`src/rtl/imem_loader_if.sv`:
```
// rtl/imem_loader_if.sv - byte-stream input and instruction-memory write bus of the loader
interface imem_loader_if #(
   parameter int ADDR_W = 8
);
   logic              byte_valid;
   logic [7:0]        byte_data;
   logic              byte_last;
   logic              byte_ready;
   logic              mem_we;
   logic [ADDR_W-1:0] mem_addr;
   logic [31:0]       mem_wdata;

   // master: program source that also observes the memory writes
   modport master (
      output byte_valid, byte_data, byte_last,
      input  byte_ready, mem_we, mem_addr, mem_wdata
   );

   modport slave (
      input  byte_valid, byte_data, byte_last,
      output byte_ready, mem_we, mem_addr, mem_wdata
   );
endinterface

```
`src/rtl/imem_loader.sv`:
```
// rtl/imem_loader.sv - packs a little-endian byte stream into instruction words and screens opcodes
module imem_loader #(
   parameter int ADDR_W = 8
) (
   input  logic              clk,
   input  logic              rst_n,
   input  logic              start,
   imem_loader_if.slave      bus,
   output logic              core_hold,
   output logic              done,
   output logic              overflow,
   output logic              illegal,
   output logic [ADDR_W-1:0] illegal_addr,
   output logic [ADDR_W:0]   word_count
);
   typedef enum logic [1:0] {IDLE, LOAD, WRITE, DONE} state_t;

   state_t      state;
   logic [1:0]  byte_idx;
   logic [31:0] pack;
   logic        last_seen;
   logic        accept;
   logic [31:0] lane_word;

   function automatic logic opcode_ok(input logic [6:0] op);
      case (op)
         7'b0000011, 7'b0100011, 7'b0110011,
         7'b1100011, 7'b0010011, 7'b1101111: return 1'b1;
         default:                            return 1'b0;
      endcase
   endfunction

   assign accept    = bus.byte_valid & bus.byte_ready;
   // upper lanes of a short final word stay zero because pack is cleared per word
   assign lane_word = pack | (32'(bus.byte_data) << {byte_idx, 3'b000});

   always_ff @(posedge clk or negedge rst_n) begin
      if (!rst_n) begin
         state          <= IDLE;
         byte_idx       <= '0;
         pack           <= '0;
         last_seen      <= 1'b0;
         bus.byte_ready <= 1'b0;
         bus.mem_we     <= 1'b0;
         bus.mem_addr   <= '0;
         bus.mem_wdata  <= '0;
         core_hold      <= 1'b0;
         done           <= 1'b0;
         overflow       <= 1'b0;
         illegal        <= 1'b0;
         illegal_addr   <= '0;
         word_count     <= '0;
      end else begin
         case (state)
            IDLE, DONE: begin
               if (start) begin
                  state          <= LOAD;
                  bus.byte_ready <= 1'b1;
                  core_hold      <= 1'b1;
                  done           <= 1'b0;
                  overflow       <= 1'b0;
                  illegal        <= 1'b0;
                  illegal_addr   <= '0;
                  word_count     <= '0;
                  byte_idx       <= '0;
                  pack           <= '0;
               end
            end
            LOAD: begin
               if (accept) begin
                  if (byte_idx == 2'd3 || bus.byte_last) begin
                     state          <= WRITE;
                     bus.byte_ready <= 1'b0;
                     bus.mem_we     <= 1'b1;
                     bus.mem_addr   <= word_count[ADDR_W-1:0];
                     bus.mem_wdata  <= lane_word;
                     last_seen      <= bus.byte_last;
                  end else begin
                     pack     <= lane_word;
                     byte_idx <= byte_idx + 2'd1;
                  end
               end
            end
            WRITE: begin
               bus.mem_we <= 1'b0;
               word_count <= word_count + 1'b1;
               pack       <= '0;
               byte_idx   <= '0;
               if (!opcode_ok(bus.mem_wdata[6:0]) && !illegal) begin
                  illegal      <= 1'b1;
                  illegal_addr <= bus.mem_addr;
               end
               // the word just written filled the last address when the low bits are all ones
               if (last_seen || (&word_count[ADDR_W-1:0])) begin
                  state     <= DONE;
                  done      <= 1'b1;
                  core_hold <= 1'b0;
                  overflow  <= ~last_seen;
               end else begin
                  state          <= LOAD;
                  bus.byte_ready <= 1'b1;
               end
            end
            default: state <= IDLE;
         endcase
      end
   end
endmodule

```
`src/flat_wrapper.sv`:
```
// flat-port wrapper written by rule: the top's interface ports become plain ports
module imem_loader_flat 
#(
   parameter int ADDR_W = 8
)
  (clk, rst_n, start, core_hold, done, overflow, illegal, illegal_addr, word_count, bus_byte_valid, bus_byte_data, bus_byte_last, bus_byte_ready, bus_mem_we, bus_mem_addr, bus_mem_wdata);
  imem_loader_if #(.ADDR_W(ADDR_W)) bus_i ();
  input  logic clk;
  input  logic rst_n;
  input  logic start;
  output logic core_hold;
  output logic done;
  output logic overflow;
  output logic illegal;
  output logic [ADDR_W-1:0] illegal_addr;
  output logic [ADDR_W:0] word_count;
  input wire logic [$bits(bus_i.byte_valid)-1:0] bus_byte_valid;
  input wire logic [$bits(bus_i.byte_data)-1:0] bus_byte_data;
  input wire logic [$bits(bus_i.byte_last)-1:0] bus_byte_last;
  output wire logic [$bits(bus_i.byte_ready)-1:0] bus_byte_ready;
  output wire logic [$bits(bus_i.mem_we)-1:0] bus_mem_we;
  output wire logic [$bits(bus_i.mem_addr)-1:0] bus_mem_addr;
  output wire logic [$bits(bus_i.mem_wdata)-1:0] bus_mem_wdata;
  assign bus_i.byte_valid = bus_byte_valid;
  assign bus_i.byte_data = bus_byte_data;
  assign bus_i.byte_last = bus_byte_last;
  assign bus_byte_ready = bus_i.byte_ready;
  assign bus_mem_we = bus_i.mem_we;
  assign bus_mem_addr = bus_i.mem_addr;
  assign bus_mem_wdata = bus_i.mem_wdata;
  imem_loader #(.ADDR_W(ADDR_W)) u_core (.clk(clk), .rst_n(rst_n), .start(start), .bus(bus_i), .core_hold(core_hold), .done(done), .overflow(overflow), .illegal(illegal), .illegal_addr(illegal_addr), .word_count(word_count));
endmodule
```
`config.mk`:
```
export PLATFORM = asap7
export DESIGN_NAME = imem_loader_flat
export DESIGN_NICKNAME = d
export VERILOG_FILES = /design/src/rtl/imem_loader_if.sv /design/src/rtl/imem_loader.sv /design/src/flat_wrapper.sv
export SDC_FILE = /design/constraint.sdc
export NUM_CORES = 1
export LEC_CHECK = 0
export BUFFER_PORTS_ARGS = -buffer_cell BUFx4_ASAP7_75t_R
export CORE_MARGIN = 1
export CORE_UTILIZATION = 52
export CORNER = BC
export CTS_BUF_LIST = BUFx8_ASAP7_75t_R BUFx16f_ASAP7_75t_R
export CTS_CLUSTER_DIAMETER = 8
export DETAILED_ROUTE_END_ITERATION = 7
export PLACE_DENSITY = 0.78
export SYNTH_ARGS = -nofsm -noshare
export SYNTH_HDL_FRONTEND = slang
export SYNTH_SLANG_ARGS = --single-unit
```
`constraint.sdc`:
```
# times in ps, capacitances in fF
create_clock -name clk -period 195 [get_ports clk]
set_input_delay 19.5 -clock clk [delete_from_list [all_inputs] [get_ports clk]]
set_output_delay 19.5 -clock clk [all_outputs]
set_load 10 [all_outputs]
```
# Word level (Yosys, flattened, before mapping)

Index checks and enable logic that the tools add are counted.

Register bits: 100
Output and inout port bits: 63

$add $sub $neg: 2
Eq/ne operators: 17
Shift-type cells: 1
Muxes and demuxes: 37
Bitwise operators: 3
Reduce and logical (&&, ||, !) cells: 19

Operator list:

| operator                                               | count |
|---|---|
| 2-to-1 mux 32 bit                                      | 3 |
| case mux 32 bit (3 select lines)                       | 1 |
| OR 32 bit                                              | 1 |
| left shift 8 x 5 -> 32 bit                             | 1 |
| case mux 9 bit (2 select lines)                        | 1 |
| AND reduction 3 bit                                    | 6 |
| 2-to-1 mux 8 bit                                       | 2 |
| case mux 8 bit (2 select lines)                        | 1 |
| == test 7 x 6 -> 1 bit (second input constant)         | 2 |
| == test 7 bit (second input constant)                  | 2 |
| 2-to-1 mux 2 bit                                       | 7 |
| 2-to-1 mux 1 bit                                       | 13 |
| case mux 2 bit (3 select lines)                        | 2 |
| case mux 1 bit (2 select lines)                        | 5 |
| adder 9 x 1 -> 9 bit (second input constant)           | 1 |
| 2-to-1 mux 9 bit                                       | 1 |
| inequality test 2 x 1 -> 1 bit (second input constant) | 4 |
| AND reduction 8 bit                                    | 1 |
| == test 7 x 2 -> 1 bit (second input constant)         | 1 |
| == test 7 x 5 -> 1 bit (second input constant)         | 1 |
| == test 2 bit (second input constant)                  | 3 |
| inequality test 2 bit (second input constant)          | 3 |
| OR reduction 6 bit                                     | 1 |
| AND reduction 4 bit                                    | 1 |
| 12 further kinds                                       | 15 |

# Logic depth before layout (Yosys ltp)

Gate-level depths: netlist of run 1.

Word-level depth: 8
Gate-level depth with buffers: 7
Gate-level depth less buffers: 4

# Worst setup path before layout of run 1

Ideal clock, no wire load.

Kind: register -> register
Start: reg u_core.byte_idx[0]
End: reg u_core.bus.mem_wdata[2] (netlist name)
Library setup time: 15.1 ps
Data arrival time: 177.1 ps
Required time: 179.9 ps
Path slack: 2.8 ps
Cell stages (with the launch flop): 8
Cell sequence: DFFASRHQNx1 > BUFx6f > OR2x2 > BUFx4f > AOI211x1 > BUFx3 > OA211x2 > AOI21x1

Longest elaborated chain between the ends: 3
Elaborated cells on any way between the ends: 5

RTL lines:

| element                                                            | RTL line          | source |
|---|---|---|
| from (decl)                                                        | imem_loader.sv:19 | `logic [1:0] byte_idx;` |
| from (signal assigned)                                             | imem_loader.sv:80 | `byte_idx <= byte_idx + 2'd1;` |
| branches (longest 3 deep; another with left shift 8 x 5 -> 32 bit) | n/a               |  |

Several ways; the timed one is not identified.
A chain may end at the register's enable or synchronous reset.

# Worst setup path after layout of run 1

Start: reg u_core.byte_idx[0]
End: reg u_core.bus.mem_wdata[26] (netlist name)

Longest elaborated chain between the ends: 3
Elaborated cells on any way between the ends: 5

RTL lines:

| element |
|---|
| branches (longest 3 deep; another with left shift 8 x 5 -> 32 bit) |

Several ways; the timed one is not identified.

==> flow_summary.ini, run 1 <==
[synth]
synthDistinctLibCells = 31
synthAdderAreaFrac = 0.00388
ys_ff_latch = 100
avgSynthCellArea_um2 = 0.153
yosysWarnings = 1
async_flop_share = 1.00
synth_comb_area_leader = compound AO/OA/AOI/OAI gates
synth_xor_area_frac = 0
synthCells = 443
ys_seq_area_frac = 0.560
yosys_most_used_dff = DFFASRHQNx1
synthesis.area_um2 = 67.7
synth_simple_gate_area_share = 0.0985
synth_compound_area_frac = 0.247

[layout]
drive_gt1_frac = 0.288
syn_to_final_growth_pct = 26.3
mostFrequentLayoutCell = INVx1
final_net_count = 652
antenna_cells = 0
final_cell_mix = INVx1, DFFASRHQNx1, TIEHIx1, BUFx4, OA21x2
nFillCells = 675

[route]
firstDrtPassIters = 4
drc = 0
drt_wl_total_mm = 1.34
drt_iter0_drc = 121
routed_via_density = 6.56
ant_nets = 0
wl_per_cell_um = 1.84
vias = 4757

[cts]
clock_path_buffers = 2
root_buffer = BUFx8
htreeDepth = 3
cts_tree = done
numCtsBuffers = 9
clkSinkCount = 100
clkTransAtPathRegs_ps = 14
clock_latency_ps = 42

[global_routing]
grt_max_degree = 39
grtUsagem3 = 0.187
grt_pass1_vias = 4454
grt.total_usage = 0.0940
m4_usage = 0.0227
grt_overflow = 0
grt_pass1_wl_mm = 2.17
m2_usage = 0.220
busiest_layer = M2

[sta]
fin_worst_skew_ps = 2.46
period_share = 0.952
hold_viol = 0
slew_violations = 0
setup_viol = 0
worst_pin_slew_ps = 79.8
relSlewSlack = 0.751
fmax_mhz = 5380
holdWs_ps = 9.41
rsz0062_at_grt = no
finalSetupTns_ps = 0
period_needed_ps = 186

[floorplanning]
pin_count = 76
rows = 41
dieArea_um2 = 180
die_y_um = 13.4
core_area_um2 = 126
start_util = 0.539
die_x_um = 13.4

[run_status]
status = finished, final reports clean

[pwr]
power_leakage_uw = 0.0396
worst_ir_drop_vdd_mv = 15.5
powerDensity_nw_per_um2 = 45400

[critical_path]
critPathMaxStageDelay_ps = 52
cpMaxStageDelayCell = DFFASRHQNx1
crit_arrival_ps = 213
crit_fanout = 32
critPathKind = reg -> reg
end_kind = flop
crit_chain = OR2x6 > AOI211x1 > BUFx6f > OA211x2 > AOI21x1
start_kind = flop
critPathRequiredTime_ps = 222
worstRegToRegCells = 5

[hold_path]
min_path_type = in -> async

[placed_design]
port_buffers = 75
gp_congestion = 0.540
dp_hpwl_um = 983

[flow_run]
cap_violations = 0
cells by family after synthesis:
kind of cell,after synthesis
other,1
buffers and inverters,122
AO/OA/AOI/OAI,146
AND/OR/NAND/NOR,72
flip-flops,100
adder cells (fa/ha/maj),2
flip-flops by register name, summed over array words and instances, names as in the netlist:
signal,cells
u_core.bus.byte_ready,1
u_core.bus.mem_addr,8
u_core.bus.mem_wdata,32
u_core.bus.mem_we,1
u_core.byte_idx,2
u_core.core_hold,1
u_core.done,1
u_core.illegal,1
u_core.illegal_addr,8
u_core.last_seen,1
u_core.overflow,1
u_core.pack,32
u_core.state,2
u_core.word_count,9
final cells by class:
type / count / area, µm² / share of cell area
Sequential cell: 100 / 37.9 / 0.444
Multi-Input combinational cell: 220 / 23.7 / 0.278
Timing Repair Buffer: 106 / 10.5 / 0.123
Inverter: 102 / 4.46 / 0.0522
Tie cell: 100 / 4.37 / 0.0512
Tap cell: 82 / 2.39 / 0.0280
Clock buffer: 10 / 1.75 / 0.0205
Clock inverter: 5 / 0.335 / 0.00392
worst max-delay path, delay by kind of cell (launching register included):
family,cells,cell delay (ps)
AOI/OAI and AO/OA,3,63
buffers and inverters,1,27
DFF,1,52
and+or+nand+nor,1,26
per-stage QoR:
stage	total power (µW)	worst slack [ps]	cell area, µm²	utilization	std cells
3_5_place_dp	3380	6.27	82.4	0.656	698
2_1_floorplan	2860	2.80	72.0	-	542
5_1_grt	3990	1.55	85.4	0.681	725
4_1_cts	3890	2.76	85.4	0.680	725
6_report	3880	9.28	85.4	0.681	725
3_3_place_gp	3360	9.07	82.4	0.656	698
layer usage:
layer  vias to the layer above  wire (µm)
M4                          58        137
M2                        2630        474
M5                           0         48
M6                           0          0
M1                        1755          -
M3                         314        675
M7                           -          0
report_power, final:
part	total [µW]	internal [µW]	switching (µW)
Combinational	2150	804	1340
Sequential	1230	1040	187
Clock	502	243	259
Total	3880	2090	1790
path summary, 6_finish.rpt:
kind,startpoint,to,slack (ps)
max in group asynchronous,rst_n,u_core.bus.mem_addr[1]$_DFFE_PN0P_,127
hold / removal,rst_n,u_core.illegal_addr[1]$_DFFE_PN0P_,9
hold reg to reg,u_core.bus.mem_wdata[27]$_DFFE_PN0P_,u_core.bus.mem_wdata[27]$_DFFE_PN0P_,40
setup / recovery,u_core.byte_idx[0]$_DFFE_PN0P_,u_core.bus.mem_wdata[26]$_DFFE_PN0P_,9
setup reg to reg,u_core.byte_idx[0]$_DFFE_PN0P_,u_core.bus.mem_wdata[26]$_DFFE_PN0P_,9
min in group clk,bus_byte_data[2],u_core.pack[18]$_DFFE_PN0P_,10
Yosys cell counts, drive strengths merged (7+ instances only):
cell type / n / area share
INV: 102 / 0.066
DFFASRHQN: 100 / 0.56
OA21: 33 / 0.050
AO21: 31 / 0.040
NAND2: 28 / 0.036
AO22: 25 / 0.048
BUF: 20 / 0.024
AOI21: 18 / 0.031
NOR2: 15 / 0.019
OA211: 15 / 0.026
AO221: 9 / 0.019
AND5: 8 / 0.014
OAI21: 7 / 0.012
OR2: 7 / 0.0090
repair_timing:
| item | in CTS | in global routing |
|---|---|---|
| setup buffers | 0 | 0 |
| endpoints found under the hold margin | 58 | 0 |
| gates resized for setup | 0 | 1 |
| setup endpoints to repair | 0 | 14 |
| hold buffers | 12 | 0 |
Power figures use the tool's default switching activity.
==> inputs of run 2 (changes only) <==
==> constraint.sdc (replaced) <==
# times in ps, capacitances in fF
create_clock -name clk -period 195 [get_ports clk]
set_input_delay 29.25 -clock clk [delete_from_list [all_inputs] [get_ports clk]]
set_output_delay 29.25 -clock clk [all_outputs]
set_load 10 [all_outputs]
==> run 2 against run 1 <==
Final cell count shrank 1.4%. Combinational power is essentially flat. Sequential power is essentially flat. Via count shrank 1.6%. First-iteration DRC count grew 25%. Non-clock buffer count shrank 11. Clock skew grew 0.45 ps. Wire length shrank 3.0%. Worst setup slack gained 0.29 ps. Critical path depth is the same.
==> flow_summary.ini, run 2 (same netlist as run 1, synthesis figures left out) <==
[pwr]
power_leakage_uw = 0.0393
powerDensity_nw_per_um2 = 46000
worst_ir_drop_vdd_mv = 12.7

[critical_path]
end_kind = flop
crit_fanout = 29
cpMaxStageDelayCell = DFFASRHQNx1
worst-path-buf-inv = 1
critPathKind = reg -> reg
start_kind = flop
crit_arrival_ps = 212
critPathRequiredTime_ps = 222
critPathMaxStageDelay_ps = 52
cp_top_family = compound AO/OA/AOI/OAI gates
crit_chain = OR2x6 > AOI211x1 > BUFx6f > OA211x2 > AOI21x1

[cts]
root_buffer = BUFx8
clock_latency_ps = 42
clkTransAtPathRegs_ps = 16
cts_setup_buffers = 0
numCtsBuffers = 9
cts_tree = done
clock_path_buffers = 2
htreeDepth = 3
clkSinkCount = 100

[route]
drt_iter0_drc = 151
ant_nets = 0
drt_wl_total_mm = 1.30
drc = 0
vias = 4681
wl_per_cell_um = 1.81
routed_via_density = 6.55
firstDrtPassIters = 3

[sta]
period_share = 0.951
setup_viol = 0
worst_pin_slew_ps = 93.1
rsz0062_at_grt = no
relSlewSlack = 0.709
fmax_mhz = 5390
hold_viol = 0
finalSetupTns_ps = 0
fin_worst_skew_ps = 2.90
slew_violations = 0
period_needed_ps = 185

[flow_run]
cap_violations = 0

[floorplanning]
rows = 41
dieArea_um2 = 180
die_y_um = 13.4
core_area_um2 = 126
start_util = 0.539
pin_count = 76
die_x_um = 13.4

[global_routing]
grt_pass1_wl_mm = 2.13
grt_overflow = 0
grt_pass1_vias = 4345
grt.total_usage = 0.0915
grt_max_degree = 38

[layout]
largestRegisters = u_core.bus.mem_wdata: 32 flops, u_core.pack: 32 flops, u_core.word_count: 9 flops
mostFrequentLayoutCell = INVx1
final_cell_mix = INVx1, DFFASRHQNx1, TIEHIx1, BUFx4, OA21x2
antenna_cells = 0
nFillCells = 674
syn_to_final_growth_pct = 25.4
fin_cells = 715
drive_gt1_frac = 0.276
final_net_count = 641

[placed_design]
dp_hpwl_um = 963
gp_congestion = 0.547
dpl.cell_count = 698
port_buffers = 75

[hold_path]
min_path_type = in -> async

[run_status]
status = finished, final reports clean
[run 2: cell type report]
type                    instances  area (µm²)  area share
repair buffers                 95        9.62       0.113
flip-flops and latches        100        37.9       0.447
clock buffers                  11        1.92      0.0227
multi-input cells             220        23.7       0.280
well taps                      82        2.39      0.0282
clock inverters                 5       0.423     0.00498
inverters                     102        4.46      0.0526
tie cells                     100        4.37      0.0516
[run 2: metrics by stage]
step / hold slack (ps) / power (µW) / worst slack [ps] / area (µm²) / utilization
after floorplan: 12.3 / 2860 / 2.80 / 72.0 / -
after global placement: 39.4 / 3360 / 11.7 / 82.3 / 0.656
after detailed placement: 39.7 / 3380 / 6.90 / 82.3 / 0.656
after CTS: 7.34 / 3920 / 4.07 / 84.8 / 0.675
after global routing: 4.97 / 4030 / 5.18 / 84.8 / 0.676
final: 2.24 / 3910 / 9.57 / 84.8 / 0.676
[run 2: metal layers]
| layer | up-vias | GRT usage | wire length (µm) |
|---|---|---|---|
| M7 | - | 0 | 0 |
| M2 | 2583 | 0.222 | 483 |
| M5 | 0 | 0.0300 | 50 |
| M4 | 58 | 0.0243 | 138 |
| M1 | 1734 | - | - |
| M6 | 0 | 0 | 0 |
| M3 | 306 | 0.176 | 624 |
[run 2: report_power, final]
part / internal [µW] / total, µW / switching [µW]
sequential: 1040 / 1230 / 186
combinational: 797 / 2140 / 1340
clock: 270 / 542 / 272
[run 2: repair_timing]
item                       CTS  global route
hold endpoints to repair     5             0
gates resized for setup      0             1
hold buffers                 1             0
setup endpoints to repair    0            14
[run 2: worst paths after layout]
check | cells after the start | startpoint | endpoint | slack (ps)
worst max-delay path | 5 | u_core.byte_idx[1]$_DFFE_PN0P_ | u_core.bus.mem_wdata[2]$_DFFE_PN0P_ | 10
worst min-delay path | 2 | rst_n | u_core.illegal_addr[5]$_DFFE_PN0P_ | 2
worst max register to register | 5 | u_core.byte_idx[1]$_DFFE_PN0P_ | u_core.bus.mem_wdata[2]$_DFFE_PN0P_ | 10
worst min register to register | 1 | u_core.bus.mem_wdata[31]$_DFFE_PN0P_ | u_core.bus.mem_wdata[31]$_DFFE_PN0P_ | 40
max in group asynchronous | 3 | rst_n | u_core.illegal_addr[2]$_DFFE_PN0P_ | 125
min in group clk | 2 | bus_byte_data[5] | u_core.pack[13]$_DFFE_PN0P_ | 7
==> inputs of run 3 (changes only) <==
--- a/config.mk
+++ b/config.mk
@@ -12,7 +12,8 @@
 export CTS_BUF_LIST = BUFx8_ASAP7_75t_R BUFx16f_ASAP7_75t_R
 export CTS_CLUSTER_DIAMETER = 8
 export DETAILED_ROUTE_END_ITERATION = 7
-export PLACE_DENSITY = 0.78
+export PLACE_DENSITY = 0.79
+export SETUP_SLACK_MARGIN = 20.0
 export SYNTH_ARGS = -nofsm -noshare
 export SYNTH_HDL_FRONTEND = slang
 export SYNTH_SLANG_ARGS = --single-unit
==> run 3 against run 2 <==
Maximum frequency increased by 7.5%. Wire length increased by 2.8%. Register-to-register slack improved by 13 ps.
==> flow_summary.ini, run 3 (same netlist as run 1, synthesis figures left out) <==
[layout]
antenna_cells = 0
final_cell_mix = INVx1, DFFASRHQNx1, TIEHIx1, BUFx4, OA21x2
mostFrequentLayoutCell = INVx1
final_net_count = 660
largestRegisters = u_core.bus.mem_wdata: 32 flops, u_core.pack: 32 flops, u_core.word_count: 9 flops
syn_to_final_growth_pct = 28.1
multi_input_area_um2 = 24.0
drive_gt1_frac = 0.302
finish.utilization = 0.691
nFillCells = 634
seqCellArea_um2 = 37.9

[critical_path]
critPathMaxStageDelay_ps = 53
start_kind = flop
critPathRequiredTime_ps = 223
critPathKind = reg -> reg
cpMaxStageDelayCell = DFFASRHQNx1
crit_fanout = 8
crit_chain = OR3x1 > NAND3x1 > AND5x1 > AO221x1
end_kind = flop
crit_arrival_ps = 200

[sta]
slew_violations = 0
fmax_mhz = 5800
worst_pin_slew_ps = 80.9
setup_viol = 0
period_needed_ps = 173
period_share = 0.885
relSlewSlack = 0.747
finalSetupTns_ps = 0
hold_viol = 0
rsz0062_at_grt = yes
fin_worst_skew_ps = 2.21

[floorplanning]
start_util = 0.539
pin_count = 76
die_x_um = 13.4
dieArea_um2 = 180
core_area_um2 = 126
die_y_um = 13.4
rows = 41

[cts]
clock_latency_ps = 42
clock_path_buffers = 2
clkTransAtPathRegs_ps = 14
htreeDepth = 3
numCtsBuffers = 9
cts_tree = done
root_buffer = BUFx8
clkSinkCount = 100

[global_routing]
grt_pass1_vias = 4468
grt.total_usage = 0.0937
grt_overflow = 0
grt_max_degree = 40
grt_pass1_wl_mm = 2.16

[route]
wl_per_cell_um = 1.81
drt_iter0_drc = 121
ant_nets = 0
vias = 4784
firstDrtPassIters = 3
drc = 0
routed_via_density = 6.52
drt_wl_total_mm = 1.33

[placed_design]
port_buffers = 75
dp_hpwl_um = 947
gp_congestion = 0.533

[pwr]
clkPwrFrac = 0.129
powerDensity_nw_per_um2 = 45800
power_frac_seq = 0.307
p_int_uw = 2160
power_leakage_uw = 0.0413
switchingPower_uw = 1800
power_frac_comb = 0.563
switching_share = 0.455
worst_ir_drop_vdd_mv = 14.4

[hold_path]
min_path_type = in -> async

[flow_run]
cap_violations = 0

[run_status]
status = finished, final reports clean
-- run 3: metrics by stage --
step / hold slack [ps] / setup slack, ps / total power (µW) / cell area, µm² / cells
3_5_place_dp: 39.6 / 11.8 / 3380 / 82.4 / 699
5_1_grt: 6.01 / 18.3 / 4090 / 86.7 / 734
4_1_cts: 6.28 / 18.1 / 3910 / 85.3 / 721
2_1_floorplan: 12.3 / 5.88 / 2870 / 72.2 / 542
6_report: 5.97 / 22.5 / 3970 / 86.7 / 734
3_3_place_gp: 39.3 / 14.2 / 3360 / 82.4 / 699
-- run 3: worst paths after layout --
path | from | end | slack (ps) | cells past startpoint
max in group asynchronous | rst_n | u_core.pack[10]$_DFFE_PN0P_ | 124 | 3
min reg2reg | u_core.bus.mem_wdata[7]$_DFFE_PN0P_ | u_core.bus.mem_wdata[7]$_DFFE_PN0P_ | 40 | 1
min in group clk | bus_byte_last | u_core.last_seen$_DFFE_PN0P_ | 8 | 2
max reg2reg | u_core.bus.mem_wdata[2]$_DFFE_PN0P_ | u_core.illegal_addr[2]$_DFFE_PN0P_ | 22 | 4
min | rst_n | u_core.illegal_addr[4]$_DFFE_PN0P_ | 6 | 2
max | u_core.bus.mem_wdata[2]$_DFFE_PN0P_ | u_core.illegal_addr[2]$_DFFE_PN0P_ | 22 | 4
-- run 3: timing repair --
action,in CTS,in global routing
hold buffers,1,0
gates cloned,1,1
hold endpoints to repair,5,0
setup buffers,4,12
pin swaps,2,5
gates resized for setup,6,8
endpoints found under the setup margin,67,62
-- run 3: layout make-up --
cell class                 count  share of cell area
tap                           82              0.0276
tie                          100              0.0505
inverter                     102              0.0521
clock buffer                  11              0.0222
clock inverter                 5             0.00286
multi-input combinational    221               0.277
sequential                   100               0.437
timing repair buffer         113               0.131
-- run 3: layer usage --
layer	vias up	GRT usage	wire length, µm
M4	54	0.0319	156
M5	0	0.0321	47
M7	-	0	0
M1	1774	-	-
M2	2612	0.218	476
M6	0	0	0
M3	344	0.182	651
-- run 3: power by group through the flow --
| stage | logic (µW) | clock network [µW] | registers, µW |
|---|---|---|---|
| after floorplan | 1650 | 0 | 1220 |
| after detailed placement | 2140 | 0 | 1240 |
| final | 2240 | 513 | 1220 |
| after global placement | 2120 | 0 | 1240 |
| after global routing | 2310 | 538 | 1230 |
| after CTS | 2170 | 515 | 1230 |
-- run 3: worst max-delay path: cells and delay by family, from the launching register on --
| family | cells | cell delay (ps) |
|---|---|---|
| compound gates | 1 | 16 |
| simple gates | 3 | 89 |
| flops | 1 | 53 |
